===== src/rtl/int_root_pkg.sv =====
`default_nettype none
// ============================================================================
//  Module   : int_root_pkg
//  Brief    : Shared types, mode constants and sizing helpers for int_root.
//  Revision : 1.0 - initial release
// ============================================================================
package int_root_pkg;

    // Sequencer states, one result bit is produced per PREP..NEXT pass
    typedef enum logic [2:0] {
        ST_IDLE     = 3'd0,
        ST_PREP     = 3'd1,
        ST_MUL_GO   = 3'd2,
        ST_MUL_WAIT = 3'd3,
        ST_BUILD    = 3'd4,
        ST_CMP      = 3'd5,
        ST_UPDATE   = 3'd6,
        ST_NEXT     = 3'd7
    } state_t;

    localparam logic MODE_SQRT = 1'b0;
    localparam logic MODE_CBRT = 1'b1;

    // Result width; sized for sqrt, cube results are narrower
    function automatic int root_width(input int w);
        return (w + 1) / 2;
    endfunction

    // Number of digit iterations for an operand of w bits
    function automatic int iter_count(input int w, input logic mode);
        return (mode == MODE_CBRT) ? (w + 2) / 3 : (w + 1) / 2;
    endfunction

    // Shift applied to the trial term on the first iteration
    function automatic int init_shift(input int w, input logic mode);
        return (mode == MODE_CBRT) ? 3 * (iter_count(w, mode) - 1)
                                   : 2 * (iter_count(w, mode) - 1);
    endfunction

endpackage
`default_nettype wire


===== src/rtl/int_root_if.sv =====
`default_nettype none
// ============================================================================
//  Module   : int_root_if
//  Brief    : Request/result bundle for int_root. rem_bo exists only when
//             INT_ROOT_REM_EN is defined.
//  Revision : 1.0 - initial release
// ============================================================================
interface int_root_if #(
    parameter int W = 8
);
    import int_root_pkg::*;

    localparam int c_RW = root_width(W);

    logic [W-1:0]    x_bi;
    logic            mode_i;
    logic            start_i;
    logic            busy_o;
    logic [c_RW-1:0] y_bo;
`ifdef INT_ROOT_REM_EN
    logic [W-1:0]    rem_bo;
`endif

    // Requester side
    modport master (
        output x_bi, mode_i, start_i,
`ifdef INT_ROOT_REM_EN
        input  rem_bo,
`endif
        input  busy_o, y_bo
    );

    // Engine side
    modport slave (
        input  x_bi, mode_i, start_i,
`ifdef INT_ROOT_REM_EN
        output rem_bo,
`endif
        output busy_o, y_bo
    );

endinterface
`default_nettype wire


===== src/rtl/int_root_seq_mult.sv =====
`default_nettype none
// ============================================================================
//  Module   : seq_mult
//  Brief    : Shift-add unsigned multiplier, one multiplier bit per cycle.
//             busy_o is high for exactly WIDTH cycles after an accepted start;
//             p_bo is valid once busy_o is low again.
//  Revision : 1.0 - initial release
// ============================================================================
module seq_mult #(
    parameter int WIDTH = 5
) (
    input  wire logic                 clk_i,
    input  wire logic                 rst_i,
    input  wire logic                 start_i,
    input  wire logic [WIDTH-1:0]     a_bi,
    input  wire logic [WIDTH-1:0]     b_bi,
    output logic                      busy_o,
    output logic [2*WIDTH-1:0]        p_bo
);
    localparam int c_CW = $clog2(WIDTH + 1);

    logic [2*WIDTH-1:0] r_a;
    logic [WIDTH-1:0]   r_b;
    logic [2*WIDTH-1:0] r_acc;
    logic [c_CW-1:0]    r_cnt;
    logic               r_busy;

    // Load on start when idle, otherwise add/shift one bit per cycle
    always_ff @(posedge clk_i) begin
        if (rst_i) begin
            r_a    <= '0;
            r_b    <= '0;
            r_acc  <= '0;
            r_cnt  <= '0;
            r_busy <= 1'b0;
        end else if (!r_busy) begin
            if (start_i) begin
                r_a    <= (2*WIDTH)'(a_bi);
                r_b    <= b_bi;
                r_acc  <= '0;
                r_cnt  <= c_CW'(WIDTH);
                r_busy <= 1'b1;
            end
        end else begin
            if (r_b[0]) begin
                r_acc <= r_acc + r_a;
            end
            r_a   <= r_a << 1;
            r_b   <= r_b >> 1;
            r_cnt <= r_cnt - c_CW'(1);
            if (r_cnt == c_CW'(1)) begin
                r_busy <= 1'b0;
            end
        end
    end

    assign busy_o = r_busy;
    assign p_bo   = r_acc;

endmodule
`default_nettype wire


===== src/rtl/int_root.sv =====
`default_nettype none
// ============================================================================
//  Module   : int_root
//  Brief    : Iterative floor(sqrt(x)) / floor(cbrt(x)) engine, restoring
//             digit-by-digit, one result bit per iteration. Cube term y(y+1)
//             comes from a shared sequential multiplier.
//             Optional macro INT_ROOT_REM_EN exposes the final residual on
//             rem_bo; without it the residual stays internal.
//  Revision : 1.0 - initial release
// ============================================================================
module int_root
    import int_root_pkg::*;
#(
    parameter int W = 8
) (
    input  wire logic  clk_i,
    input  wire logic  rst_i,
    int_root_if.slave  bus
);
    localparam int c_RW = root_width(W);
    localparam int c_MW = c_RW + 1;           // multiplier operand width
    localparam int c_PW = 2 * c_MW;           // product width
    localparam int c_BW = 2 * W + 2;          // trial term width, never truncated
    localparam int c_SW = $clog2(W + 1) + 1;  // shift amount width

    localparam logic [c_SW-1:0] c_S0_SQRT = c_SW'(init_shift(W, MODE_SQRT));
    localparam logic [c_SW-1:0] c_S0_CBRT = c_SW'(init_shift(W, MODE_CBRT));

    state_t            r_state;
    logic              r_mode;
    logic [W-1:0]      r_x;
    logic [c_RW-1:0]   r_y;
    logic [c_SW-1:0]   r_s;
    logic [c_PW-1:0]   r_p;
    logic [c_BW-1:0]   r_b;
    logic              r_flag;
    logic              r_busy;
    logic [c_RW-1:0]   r_y_out;
`ifdef INT_ROOT_REM_EN
    logic [W-1:0]      r_rem;
`endif

    logic              w_mul_start;
    logic              w_mul_busy;
    logic [c_PW-1:0]   w_mul_p;
    logic [c_BW-1:0]   w_p_ext;

    // The multiply is launched from PREP using the already-doubled operands
    // {y,0} and {y,1}; its first busy cycle overlaps MUL_GO so that MUL_WAIT
    // lasts exactly RW+1 cycles.
    assign w_mul_start = (r_state == ST_PREP) && (r_mode == MODE_CBRT);
    assign w_p_ext     = c_BW'(r_p);

    seq_mult #(
        .WIDTH (c_MW)
    ) u_mult (
        .clk_i   (clk_i),
        .rst_i   (rst_i),
        .start_i (w_mul_start),
        .a_bi    ({r_y, 1'b0}),
        .b_bi    ({r_y, 1'b1}),
        .busy_o  (w_mul_busy),
        .p_bo    (w_mul_p)
    );

    // Root sequencer: accept, iterate one digit per pass, publish result
    always_ff @(posedge clk_i) begin
        if (rst_i) begin
            r_state <= ST_IDLE;
            r_mode  <= MODE_SQRT;
            r_x     <= '0;
            r_y     <= '0;
            r_s     <= '0;
            r_p     <= '0;
            r_b     <= '0;
            r_flag  <= 1'b0;
            r_busy  <= 1'b0;
            r_y_out <= '0;
`ifdef INT_ROOT_REM_EN
            r_rem   <= '0;
`endif
        end else begin
            case (r_state)
                ST_IDLE: begin
                    if (bus.start_i) begin
                        r_x     <= bus.x_bi;
                        r_mode  <= bus.mode_i;
                        r_y     <= '0;
                        r_s     <= (bus.mode_i == MODE_CBRT) ? c_S0_CBRT : c_S0_SQRT;
                        r_busy  <= 1'b1;
                        r_state <= ST_PREP;
                    end
                end
                ST_PREP: begin
                    r_y     <= r_y << 1;
                    r_state <= (r_mode == MODE_CBRT) ? ST_MUL_GO : ST_BUILD;
                end
                ST_MUL_GO: begin
                    r_state <= ST_MUL_WAIT;
                end
                ST_MUL_WAIT: begin
                    if (!w_mul_busy) begin
                        r_p     <= w_mul_p;
                        r_state <= ST_BUILD;
                    end
                end
                ST_BUILD: begin
                    if (r_mode == MODE_CBRT) begin
                        r_b <= ((w_p_ext << 1) + w_p_ext + c_BW'(1)) << r_s;
                    end else begin
                        r_b <= c_BW'({r_y, 1'b1}) << r_s;
                    end
                    r_state <= ST_CMP;
                end
                ST_CMP: begin
                    r_flag  <= (c_BW'(r_x) >= r_b);
                    r_state <= ST_UPDATE;
                end
                ST_UPDATE: begin
                    // b <= x here, so its low W bits carry the whole value
                    if (r_flag) begin
                        r_x <= r_x - r_b[W-1:0];
                        r_y <= r_y + c_RW'(1);
                    end
                    r_state <= ST_NEXT;
                end
                ST_NEXT: begin
                    if (r_s == '0) begin
                        r_y_out <= r_y;
`ifdef INT_ROOT_REM_EN
                        r_rem   <= r_x;
`endif
                        r_busy  <= 1'b0;
                        r_state <= ST_IDLE;
                    end else begin
                        r_s     <= r_s - ((r_mode == MODE_CBRT) ? c_SW'(3) : c_SW'(2));
                        r_state <= ST_PREP;
                    end
                end
                default: r_state <= ST_IDLE;
            endcase
        end
    end

    assign bus.busy_o = r_busy;
    assign bus.y_bo   = r_y_out;
`ifdef INT_ROOT_REM_EN
    assign bus.rem_bo = r_rem;
`endif

endmodule
`default_nettype wire


===== src/flat_wrapper.sv =====
// flat-port wrapper written by rule: the top's interface ports become plain ports
module int_root_flat import int_root_pkg::*;
#(
    parameter int W = 8
)
  (clk_i, rst_i, bus_x_bi, bus_mode_i, bus_start_i, bus_busy_o, bus_y_bo);
  int_root_if #(.W(W)) bus_i ();
  input  wire logic clk_i;
  input  wire logic rst_i;
  input wire logic [$bits(bus_i.x_bi)-1:0] bus_x_bi;
  input wire logic [$bits(bus_i.mode_i)-1:0] bus_mode_i;
  input wire logic [$bits(bus_i.start_i)-1:0] bus_start_i;
  output wire logic [$bits(bus_i.busy_o)-1:0] bus_busy_o;
  output wire logic [$bits(bus_i.y_bo)-1:0] bus_y_bo;
  assign bus_i.x_bi = bus_x_bi;
  assign bus_i.mode_i = bus_mode_i;
  assign bus_i.start_i = bus_start_i;
  assign bus_busy_o = bus_i.busy_o;
  assign bus_y_bo = bus_i.y_bo;
  int_root #(.W(W)) u_core (.clk_i(clk_i), .rst_i(rst_i), .bus(bus_i));
endmodule

===== config.mk =====
export PLATFORM = asap7
export DESIGN_NAME = int_root_flat
export DESIGN_NICKNAME = d
export VERILOG_FILES = /design/src/rtl/int_root_pkg.sv /design/src/rtl/int_root_if.sv /design/src/rtl/int_root_seq_mult.sv /design/src/rtl/int_root.sv /design/src/flat_wrapper.sv
export SDC_FILE = /design/constraint.sdc
export NUM_CORES = 1
export LEC_CHECK = 0
export ABC_AREA = 1
export BUFFER_PORTS_ARGS = -buffer_cell BUFx2_ASAP7_75t_R
export CAP_MARGIN = 20
export CORE_AREA = 1 1 14 14.2
export CORNER = WC
export CTS_CLUSTER_SIZE = 10
export DETAILED_ROUTE_END_ITERATION = 10
export DIE_AREA = 0 0 15 15.2
export HOLD_SLACK_MARGIN = 5.0
export PLACE_DENSITY = 0.73
export SLEW_MARGIN = 20
export SYNTH_ARGS = -nofsm -noshare
export SYNTH_HDL_FRONTEND = slang
export SYNTH_HIERARCHICAL = 1
export SYNTH_MINIMUM_KEEP_SIZE = 0
export SYNTH_SLANG_ARGS = --single-unit

===== constraint.sdc =====
# times in ps, capacitances in fF
create_clock -name clk_i -period 990 [get_ports clk_i]
set_clock_uncertainty 5 [all_clocks]
set_input_delay 198 -clock clk_i [delete_from_list [all_inputs] [get_ports clk_i]]
set_output_delay 198 -clock clk_i [all_outputs]
set_load 0.5 [all_outputs]

# == Word level (Yosys, flattened, before mapping) ==
# Cells that the tools add are included.
# totals
reg_bits,83
output_inout_bits,5
# classes
n_addsub,7
magnitude_cmp,1
eq_ne,14
n_shift,2
n_mux,31
n_bitwise,1
n_reduce_logical,17
# ops
op,count
$mux 10,5
$pmux 3 s8,1
$add 18x1->18 const B,1
$ge 8x18->1,1
$mux 18,1
$shl 18x5->18,1
$shl 5x5->18,1
$mux 4,4
$mux 8,2
$pmux 8 s2,1
$mux 3,5
$add 11x10->12,1
$eq 3x3->1 const B,4
$pmux 4 s3,1
$reduce_and 3->1,4
$add 10x10->10,1
$mux 5,2
$pmux 5 s2,1
$reduce_and 2->1,5
$ne 2x2->1 const B,4
$sub 8x8->8,1
$mux 1,7
$eq 3x1->1 const B,2
$eq 3x2->1 const B,2
12 further kinds,15

# == Longest topological paths before layout ==
# Gate-level depths: netlist of the first run.
# depth
ltp_word,4
mapped_depth,14
mapped_depth_nobuf,14

# == Cells and area by module ==
# Netlist of the first run, hierarchy kept.
# modules_own_cells
module,n_inst,cells_each,area_each_um2,seq_area_each_um2
int_root,1,555,62.417,16.038
seq_mult,1,237,28.096,8.456

# == Worst setup path before layout of the first run ==
# Ideal clock, no wire load.
# synth_path
path_type,register -> register
start,reg u_core.r_x[0]
end,reg u_core.r_x[7]
setup_time_ps,29.9
t_arrival_ps,525.0
path_slack_ps,430.1
stages_incl_launch_ff,15
path_buffers,0
period_less_slack_ps,559.9
cell_sequence,DFFHQNx1 -> INVx1 -> NOR2x1 -> FAx1 -> INVx1 -> FAx1 -> INVx1 -> FAx1 -> INVx1 -> FAx1 -> AO221x1 -> OA21x2 -> OAI21x1 -> AO21x1 -> AOI221x1
# synth_via
elab_chain_cells,3
# synth_lines
element,line,text
start: declaration,int_root.sv:31,logic [W-1:0] r_x;
start signal: assignment,int_root.sv:86,r_x <= bus.x_bi;
start signal: assignment,int_root.sv:122,r_x <= r_x - r_b[W-1:0];
$sub 8x8->8,int_root.sv:122,
$mux 8,int_root.sv:121,if (r_flag) begin
$pmux 8 s2,int_root.sv:83,case (r_state)
# Every way passes these cells. The select of a mux whose other input is x is not followed.
# A chain may end at the register's enable or synchronous reset.

# == Final worst setup path of the first run ==
# layout_path
start,reg u_core.r_s[0]
end,reg u_core.r_b[10]
# layout_via
elab_chain_cells,2
elab_cells_between_ends,3
classes_between,shift (2); mux (1)
# layout_lines
element,line,text
start: declaration,int_root.sv:33,logic [c_SW-1:0] r_s;
start signal: assignment,int_root.sv:89,r_s <= (bus.mode_i == MODE_CBRT) ? c_S0_CBRT : c_S0_SQRT;
start signal: assignment,int_root.sv:136,r_s <= r_s - ((r_mode == MODE_CBRT) ? c_SW'(3) : c_SW'(2));
$shl 18x5->18 / $shl 5x5->18 (equally long branches),"int_root.sv:109, int_root.sv:111",
$mux 18 (*),int_root.sv:108,if (r_mode == MODE_CBRT) begin
end signal: assignment,int_root.sv:109,r_b <= ((w_p_ext << 1) + w_p_ext + c_BW'(1)) << r_s;
end signal: assignment,int_root.sv:111,"r_b <= c_BW'({r_y, 1'b1}) << r_s;"
end: declaration,int_root.sv:35,logic [c_BW-1:0] r_b;
# Mark *: on every way between the ends. The rest lies on a longest branch, timed or not.

==> results of run 1 <==
tightest hold or removal path, cell delays in order, from the launching register on:
cell and delay (ps):
DFFHQNx1 76, INVx1 18, AOI22x1 17, AOI21x1 14
stage by stage:
stage | setup WS (ps) | hold WS [ps] | power [mW] | std cells
floorplan | 430 | 89.4 | 0.150 | 792
global placement | 378 | 93.1 | 0.153 | 849
detailed placement | 367 | 95.0 | 0.153 | 849
CTS | 368 | 91.6 | 0.200 | 864
global route | 338 | 94.3 | 0.206 | 866
finish | 366 | 90.3 | 0.200 | 866
cells in the mapped netlist, types with 4 or more instances:
library cell | count | share of area (%)
AND2x2 | 52 | 5.0
AND3x1 | 18 | 1.7
AO21x1 | 38 | 3.7
AO22x1 | 15 | 2.2
AO32x1 | 6 | 0.77
AOI21x1 | 77 | 9.9
BUFx2 | 44 | 3.5
BUFx3 | 8 | 0.77
BUFx6f | 4 | 0.64
DFFHQNx1 | 84 | 27
FAx1 | 6 | 1.4
INVx1 | 125 | 6.0
INVx2 | 6 | 0.39
NAND2x1 | 73 | 7.1
NAND2x2 | 4 | 0.64
NAND3x1 | 6 | 1.1
NOR2x1 | 48 | 4.6
NOR2x2 | 7 | 1.1
NOR3x1 | 4 | 0.71
OA211x2 | 26 | 3.4
OA21x2 | 35 | 3.9
OAI21x1 | 40 | 5.2
OR2x2 | 4 | 0.39
OR3x1 | 16 | 1.5
XNOR2x2 | 7 | 1.2
XOR2x2 | 11 | 1.9
report_power, final:
part | internal (mW) | switching [mW]
Sequential | 0.0856 | 0.00651
Combinational | 0.0241 | 0.0328
Clock | 0.0214 | 0.0284
state kept, by name (all words and copies together) (netlist names):
name / count
u_core/r_p: 10
u_core/r_state: 3
u_core/r_x: 8
u_core/bus.y_bo: 4
u_core/u_mult/r_a: 10
u_core/r_b: 18
u_core/u_mult/r_cnt: 3
u_core/r_mode: 1
u_core/r_s: 5
u_core/u_mult/p_bo: 10
u_core/u_mult/r_b: 5
u_core/r_y: 4
u_core/r_flag: 1
u_core/bus.busy_o: 1
u_core/u_mult/busy_o: 1
worst min-delay path by stage:
| stage | from | end | slack (ps) | depth (start not counted) |
|---|---|---|---|---|
| floorplan | u_core/r_x[7] | u_core/r_x[7] | 89 | 1 |
| global placement | u_core/r_x[0] | u_core/r_x[0] | 93 | 2 |
| detailed placement | u_core/u_mult/r_b[3] | u_core/u_mult/r_b[2] | 95 | 3 |
| CTS | u_core/u_mult/r_b[3] | u_core/u_mult/r_b[2] | 92 | 3 |
| global route | u_core/u_mult/r_b[3] | u_core/u_mult/r_b[2] | 94 | 3 |
| finish | u_core/u_mult/r_b[3] | u_core/u_mult/r_b[2] | 90 | 3 |
cell type report:
| cell class | instances | area [um2] | share of cell area [%] |
|---|---|---|---|
| inverters | 133 | 5.96 | 6.49 |
| well taps | 96 | 2.80 | 3.05 |
| clock inverters | 4 | 0.379 | 0.413 |
| multi-input cells | 515 | 55.2 | 60.1 |
| clock buffers | 11 | 1.33 | 1.44 |
| repair buffers | 21 | 1.59 | 1.73 |
| tie cells | 2 | 0.0875 | 0.0952 |
| flip-flops and latches | 84 | 24.5 | 26.7 |
logic make-up after synthesis:
logic type	Yosys count	synth area share, %
xor gates and xnor gates	21	3.77
adders and majority gates	9	1.79
AOI/OAI and AO/OA	246	30.6
buffers and inverters	191	11.8
and+or+nand+nor	239	24.9
other	2	0.0966
DFF	84	27.1
routing by layer:
| metal | wire length [um] | vias up |
|---|---|---|
| M4 | 88 | 32 |
| M1 | - | 2487 |
| M2 | 574 | 3303 |
| M6 | 0 | 0 |
| M7 | 0 | - |
| M3 | 846 | 242 |
| M5 | 32 | 0 |
==> qor.csv, run 1 <==
metric;value;unit
commonest non-fill, non-tap cell in the layout;INVx1;
dominant synthesized flop cell;DFFHQNx1;
Via Count;6064;
root buffer cell;BUFx4;
Syn. warnings;34;
Post-Syn Area;90.5;um2
Max Fclk;1600;MHz
Pleak;1190;nW
Die X;15;um
pin count of the biggest net entering global routing;36;
H-tree depth;3;
ANT nets after route;0;
DRC Markers;0;
crit path from;u_core/r_s[0];
type of the worst setup path;reg2reg;
delay-heaviest family, CP;flip-flops;
fin crit period;624;ps
Worst path depth;10;
Net Count, Synth;810;
drt pass-1 iters;4;
fin util;54.7;%
Min-Delay Path Class;reg2reg;
design area;91.9;um2
M3 Usage GRT;19.5;%
RR Startpoint;u_core/r_s[0];
Tot GR Track Use;8.64;%
vias in the first global route;5862;
Routed wire per std cell;1.78;um
M4 Resource Use GR;1.75;%
die height;15.2;um
Total Wirelength;1540;um
Clock Tree Buf Depth;2;
area post-placement;90.0;um2
fin nets;784;
most used routing layer in global routing;M3;
total die area;228;um2
crit path to;u_core/r_b[10];
Site Rows;48;
DR iter-0 viols;119;
R2R setup slack;366;ps
postcts setup bufs;0;
CTS buffer count;9;
Mapped Avg Cell Area;0.114;um2
worst r2r dst;u_core/r_b[10];
Post-CTS Hold Fix Bufs;0;
Max stage delay on crit path;180;ps
Setup Viol. Count Final;0;
I/O pin total;17;
Max Cap Viol;0;
CTS sink count;84;
later-pin clock latency in the skew report;96;ps
Layout area overhead;1.51;%
FFs w/ async S/R, synth;0;%
Slew HR;28.0;%
Final Max Slew Viols;0;
Clock transition at path regs;40;ps
Critical Path Fanout Max;15;
actual slew at the worst max-slew pin;230;ps
M2 GRT Util;18.3;%
Initial Util;53.9;%
crit-path cells;INVx1 -> AND2x2 -> AOI21x1 -> NOR2x1 -> AO21x1 -> NOR2x1 -> OAI21x1 -> AOI21x1 -> AND2x2 -> OA21x2;
PD cells;2180;mW/mm2
core outline area;168;um2
Fin. Hold Viols;0;
Vias/cell;7.00;
Critical-path top delay cell;DFFHQNx1;
Worst EP required;1065;ps
Critical Path End Type;flip-flop;
Seq cells post-synth;84;
VDD IR-drop max;0.663;mV
Reg2Reg Depth;10;
instance count of the mapped netlist;792;
CTS tree;built;
sequential-to-total area share from yosys stat;27.1;%
# diodes;0;
# port buffers;16;
Final GP Congestion;0.576;
grt ovf;0;
unrepaired setup endpoints after global routing;false;
critical path arrival;699;ps
HPWL after DPL;1230;um
commonest cells after routing, fill and taps aside;INVx1 (125), DFFHQNx1 (84), AOI21x1 (77);
FILL cells;893;
startpoint types;flip-flop;
first-pass GRT wire length;2630;um
CP bufs+invs;1;
Unique masters post-synth;42;
share of layout cells above drive strength 1;25.3;%
PostCTS Resize Cnt;0;
setup TNS;0;ps
Final Cycle Share;63.0;%
status;finished clean;
Note: power is estimated with default switching activity, not from simulation.
==> inputs of run 2 (changes only) <==
--- a/config.mk
+++ b/config.mk
@@ -5,14 +5,14 @@
 export SDC_FILE = /design/constraint.sdc
 export NUM_CORES = 1
 export LEC_CHECK = 0
-export ABC_AREA = 1
+export ABC_AREA = 0
 export BUFFER_PORTS_ARGS = -buffer_cell BUFx2_ASAP7_75t_R
 export CAP_MARGIN = 20
-export CORE_AREA = 1 1 14 14.2
+export CORE_AREA = 1 1 14.4 14.6
 export CORNER = WC
 export CTS_CLUSTER_SIZE = 10
 export DETAILED_ROUTE_END_ITERATION = 10
-export DIE_AREA = 0 0 15 15.2
+export DIE_AREA = 0 0 15.4 15.6
 export HOLD_SLACK_MARGIN = 5.0
 export PLACE_DENSITY = 0.73
 export SLEW_MARGIN = 20
==> constraint.sdc (replaced) <==
# times in ps, capacitances in fF
create_clock -name clk_i -period 590 [get_ports clk_i]
set_clock_uncertainty 5 [all_clocks]
set_input_delay 118 -clock clk_i [delete_from_list [all_inputs] [get_ports clk_i]]
set_output_delay 118 -clock clk_i [all_outputs]
set_load 0.5 [all_outputs]
==> run 2 against run 1 <==
  * The flow now finishes with violations (setup timing)
  * Clock power up 100%
  * Combinational power grew 60%
  * Global-route usage up 0.80 points
  * Clock-buffer cell count rose by 1
  * Critical path depth up 4
  * Core utilization is 0.68 points higher
  * Total power grew 71%
  * Setup slack got worse by 410 ps
  * Non-clock buffer count rose by 40
  * Largest cell class unchanged
  * Largest power group unchanged
==> qor.csv, run 2 <==
metric;value;unit
status;finished, violations left;
failing checks;setup timing;
R2R setup slack;-44;ps
Initial Util;53.8;%
Final GP Congestion;0.577;
Synth area leader;DFFHQNx1;
H-tree depth;3;
Fin. Hold Viols;0;
die height;15.6;um
Max Cap Viol;0;
share of layout cells above drive strength 1;36.6;%
total power;0.343;mW
Net Count, Synth;828;
drt pass-1 iters;4;
Min-Delay Path Class;in2reg;
Via Count;7096;
Reg2Reg Depth;14;
root buffer cell;BUFx4;
fin crit period;634;ps
commonest cells after routing, fill and taps aside;DFFHQNx1 (84), INVx1 (72), NAND2x1 (55);
CTS buffer count;9;
top-area cell type share of the netlist area;25.3;%
sequential-to-total area share from yosys stat;25.3;%
Critical Path End Type;flip-flop;
Critical Path Fanout Max;2;
unrepaired setup endpoints after global routing;true;
Max Fclk;1580;MHz
total die area;240;um2
Total Wirelength;1870;um
Layout area overhead;2.86;%
vias in the first global route;6508;
critical path arrival;704;ps
RR Startpoint;u_core/r_b[0];
grt ovf;0;
worst setup margin;-44.2;ps
placed cell count;885;
dominant synthesized flop cell;DFFHQNx1;
Post-Syn Area;97.0;um2
max FFs per register;18;
crit path from;u_core/r_b[0];
Pleak;1310;nW
worst r2r dst;u_core/r_x[7];
Post-CTS Hold Fix Bufs;0;
I/O pin total;17;
fin nets;819;
commonest non-fill, non-tap cell in the layout;DFFHQNx1;
Setup Viol. Count Final;3;
# diodes;0;
Syn. warnings;34;
crit path to;u_core/r_x[7];
ANT nets after route;0;
Synth top cells by count;DFFHQNx1 (84), INVx1 (74), BUFx2 (59), NAND2x1 (55);
# port buffers;16;
instance count of the mapped netlist;810;
synth top area cells;DFFHQNx1 (25%), OA211x2 (5.8%), NAND2x1 (5.0%);
Final Max Slew Viols;0;
M2 wire length;711;um
Mapped Avg Cell Area;0.120;um2
CTS tree;built;
fin util;55.4;%
DR WL M3;1000;um
most frequent cell after synthesis;DFFHQNx1;
Reg with most FFs;u_core/r_b;
DRC Markers;0;
FILL cells;889;
pin count of the biggest net entering global routing;35;
Tot GR Track Use;9.45;%
WL M4;119;um
Unique masters post-synth;48;
FFs w/ async S/R, synth;0;%
HPWL after DPL;1390;um
Die X;15.4;um
VDD IR-drop max;1.74;mV
Vias/cell;7.83;
first-pass GRT wire length;3050;um
Worst EP required;660;ps
core outline area;180;um2
CTS sink count;84;
Slew HR;44.6;%
later-pin clock latency in the skew report;98;ps
Clock Tree Buf Depth;2;
Final Cycle Share;107;%
Clock transition at path regs;43;ps
PD cells;3440;mW/mm2
Site Rows;50;
Seq cells post-synth;84;
type of the worst setup path;reg2reg;
startpoint types;flip-flop;
actual slew at the worst max-slew pin;177;ps
Routed wire per std cell;2.07;um
DR iter-0 viols;268;
Finished Layout Cells;906;
-- run 2: changes by cell type in the layout (fill, tap and decap cells not counted), sizes merged, moves of 16 or more --
cell,change
OA211,+22
OR2,+17
INV,-57
OAI21,-25
AOI211,+16
BUF,+41
OR3,+32
AOI21,-61
NAND2,-22
-- run 2: cells by family after synthesis --
| family | synth area share, % |
|---|---|
| AND/OR/NAND/NOR | 27.7 |
| AO/OA/AOI/OAI | 29.1 |
| other | 0.0902 |
| buffers and inverters | 11.0 |
| flip-flops | 25.3 |
| adder cells (fa/ha/maj) | 2.75 |
| XOR/XNOR | 4.14 |
-- run 2: worst max-delay path, cell delays in order, from the launching register on --
cell	delay (ps)
DFFHQNx1	89
INVx1	21
AND2x2	37
FAx1	31
INVx1	28
FAx1	34
INVx1	28
FAx1	46
INVx1	34
FAx1	50
MAJx2	51
MAJx2	34
XNOR2x2	52
OA211x2	49
AOI211x1	23
-- run 2: area by class of cell --
type	count	area [um2]	area share [%]
clock buffers	12	1.76	1.77
clock inverters	4	0.612	0.614
inverters	77	3.47	3.48
multi-input cells	566	61.8	61.9
flip-flops and latches	84	24.5	24.6
well taps	100	2.92	2.92
tie cells	2	0.0875	0.0877
repair buffers	61	4.61	4.62
-- run 2: where the power goes --
part	total, mW	switching, mW	internal (mW)	leakage, nW
registers	0.150	0.00762	0.142	216
logic	0.0929	0.0480	0.0438	1050
clock network	0.100	0.0505	0.0494	40.1
total	0.343	0.106	0.235	1310
-- run 2: what timing repair did --
| item | CTS | global route |
|---|---|---|
| endpoints found under the setup margin | 3 | 7 |
| setup buffers | 3 | 2 |
| gates resized for setup | 2 | 3 |
| pin swaps | 7 | 1 |
-- run 2: worst min-delay path by stage --
stage / depth (start not counted) / endpoint / slack (ps) / startpoint
global placement: 1 / u_core/u_mult/r_b[2] / 80 / u_core/u_mult/r_b[3]
detailed placement: 1 / u_core/u_mult/r_b[2] / 83 / u_core/u_mult/r_b[3]
finish: 2 / u_core/r_b[8] / 60 / rst_i
CTS: 2 / u_core/r_b[8] / 57 / rst_i
global route: 2 / u_core/r_mode / 54 / bus_mode_i
floorplan: 1 / u_core/u_mult/r_b[1] / 77 / u_core/u_mult/r_b[2]
-- run 2: metal layers --
metal  part of all wire, %  GRT usage, %  vias up
M1                       -             -     2799
M2                      38          20.5     3933
M3                      54          21.0      323
M4                     6.4          1.80       41
M5                     1.9          2.12        0
M6                       0             0        0
M7                       0             0        -
-- run 2: through the flow --
| stage | instance area (um2) | setup WS, ps | hold slack, ps | TNS (ps) |
|---|---|---|---|---|
| after floorplan | 97.0 | -23.3 | 77.3 | -46.0 |
| after global placement | 96.9 | -22.5 | 79.6 | -25.3 |
| after detailed placement | 96.9 | -39.2 | 83.1 | -61.9 |
| after CTS | 99.4 | -48.5 | 56.8 | -110 |
| after global routing | 99.7 | -59.3 | 54.1 | -154 |
| final | 99.7 | -44.2 | 60.1 | -109 |
==> inputs of run 3 (changes only) <==
--- a/config.mk
+++ b/config.mk
@@ -5,10 +5,10 @@
 export SDC_FILE = /design/constraint.sdc
 export NUM_CORES = 1
 export LEC_CHECK = 0
-export ABC_AREA = 0
+export ABC_AREA = 1
 export BUFFER_PORTS_ARGS = -buffer_cell BUFx2_ASAP7_75t_R
 export CAP_MARGIN = 20
-export CORE_AREA = 1 1 14.4 14.6
+export CORE_AREA = 1.2 1.2 14.2 14.4
 export CORNER = WC
 export CTS_CLUSTER_SIZE = 10
 export DETAILED_ROUTE_END_ITERATION = 10
==> run 3 against run 2 <==
  * The run now ends clean
  * Sequential power is essentially flat
  * Critical path depth is 1 lower
  * Combinational power up 9.8%
  * Sequential share of layout area grew 1.7 points
  * Cell area decreased by 6.5%
  * Via count decreased by 14%
  * Largest cell class unchanged
==> qor.csv, run 3 (synthesis results as in run 1) <==
metric;value;unit
die height;15.6;um
pin count of the biggest net entering global routing;30;
max FFs per register;18;
CTS sink count;84;
later-pin clock latency in the skew report;97;ps
drt pass-1 iters;4;
type of the worst setup path;reg2reg;
vias in the first global route;5848;
Via Count;6080;
Post-CTS Hold Fix Bufs;0;
Setup Viol. Count Final;0;
Fin. Hold Viols;0;
critical path arrival;641;ps
Vias/cell;6.90;
core outline area;167;um2
RR Startpoint;u_core/r_b[0];
commonest non-fill, non-tap cell in the layout;INVx1;
pre-CTS WS;4.23;ps
Top cell by count, worst path;FAx1;
H-tree depth;3;
worst setup margin;9.25;ps
Max stage delay on crit path;100;ps
fin crit period;581;ps
Initial Util;54.1;%
unrepaired setup endpoints after global routing;true;
ANT nets after route;0;
design area;93.3;um2
Tot GR Track Use;7.91;%
crit-path cells;NOR2x1 -> FAx1 -> INVx1 -> FAx1 -> INVx1 -> FAx1 -> INVx1 -> FAx1 -> AO221x1 -> OA21x2 -> OAI21x1 -> AO21x1 -> AOI221x1;
Worst EP required;650;ps
DRC Markers;0;
Routed wire per std cell;1.70;um
first-pass GRT wire length;2590;um
total power;0.342;mW
commonest cells after routing, fill and taps aside;INVx1 (124), DFFHQNx1 (84), AOI21x1 (77);
M3 Usage GRT;17.8;%
Die X;15.4;um
I/O pin total;17;
CTS buffer count;9;
hold wc startpoint;bus_x_bi[0];
Min-Delay Path Class;in2reg;
Layout area overhead;3.06;%
fin nets;800;
# diodes;0;
Clock transition at path regs;39;ps
Max Cap Viol;0;
Critical Path Fanout Max;3;
worst hold slack;46.2;ps
crit path from;u_core/r_b[0];
HPWL after DPL;1200;um
startpoint types;flip-flop;
total die area;240;um2
Total Wirelength;1500;um
VDD IR-drop max;1.19;mV
Critical Path End Type;flip-flop;
Slew HR;27.6;%
Clock Tree Buf Depth;2;
Final Cycle Share;98.4;%
Reg with most FFs;u_core/r_b;
CTS tree;built;
Pleak;1220;nW
status;finished clean;
share of layout cells above drive strength 1;26.9;%
most used routing layer in global routing;M3;
Max Fclk;1720;MHz
Final GP Congestion;0.574;
Site Rows;48;
# port buffers;16;
Critical-path top delay cell;DFFHQNx1;
DR iter-0 viols;119;
M4 Resource Use GR;1.92;%
Final Max Slew Viols;0;
area post-placement;90.9;um2
root buffer cell;BUFx4;
actual slew at the worst max-slew pin;232;ps
M2 GRT Util;16.6;%
fin util;55.8;%
grt ovf;0;
PD cells;3670;mW/mm2
-- run 3: cell count changes in the layout (fill, tap and decap cells not counted), sizes merged, moves of 16 or more --
cell,before,now
OR3,48,16
OR2,21,4
OAI21,15,40
AOI211,16,0
OA211,48,26
NAND2,55,77
INV,80,135
AOI21,16,77
BUF,73,49
-- run 3: where the power goes --
| part | internal, mW | switching, mW | total (mW) |
|---|---|---|---|
| sequential | 0.144 | 0.00739 | 0.151 |
| clock | 0.0441 | 0.0444 | 0.0886 |
| combinational | 0.0424 | 0.0590 | 0.102 |
-- run 3: final cells by class --
class / instances / area, um2
multi-input cells: 515 / 55.2
well taps: 96 / 2.80
clock buffers: 12 / 1.68
fillers: 898 / 74.0
clock inverters: 2 / 0.175
flip-flops and latches: 84 / 24.5
tie cells: 2 / 0.0875
repair buffers: 37 / 2.83
inverters: 133 / 5.98
-- run 3: final timing paths --
check,end,slack (ps),depth (start not counted)
worst min-delay path,u_core/r_x[0],46,3
worst max-delay path,u_core/r_x[7],9,13
worst min register to register,u_core/u_mult/r_b[2],92,3
worst max register to register,u_core/r_x[7],9,13
-- run 3: through the flow --
step / cells / setup TNS (ps)
global placement: 861 / 0
detailed placement: 861 / 0
global route: 881 / -21.3
CTS: 879 / -4.25
floorplan: 792 / 0
finish: 881 / 0
-- run 3: worst max-delay path: cells and delay by family (launching register included) --
family / cells / cell delay (ps)
adders and majority gates: 4 / 158
DFF: 1 / 100
AOI/OAI and AO/OA: 5 / 160
and+or+nand+nor: 1 / 37
buffers and inverters: 3 / 89
-- run 3: timing repair --
| item | in CTS | in global routing |
|---|---|---|
| endpoints found under the hold margin | 0 | 0 |
| setup buffers | 4 | 0 |
| pin swaps | 3 | 2 |
| endpoints found under the setup margin | 1 | 3 |
| resized for setup | 0 | 1 |
-- run 3: per-layer routing --
layer | routed length [um] | vias to the layer above
M5 | 32 | 0
M7 | 0 | -
M6 | 0 | 0
M2 | 559 | 3307
M3 | 823 | 217
M4 | 85 | 37
M1 | - | 2519
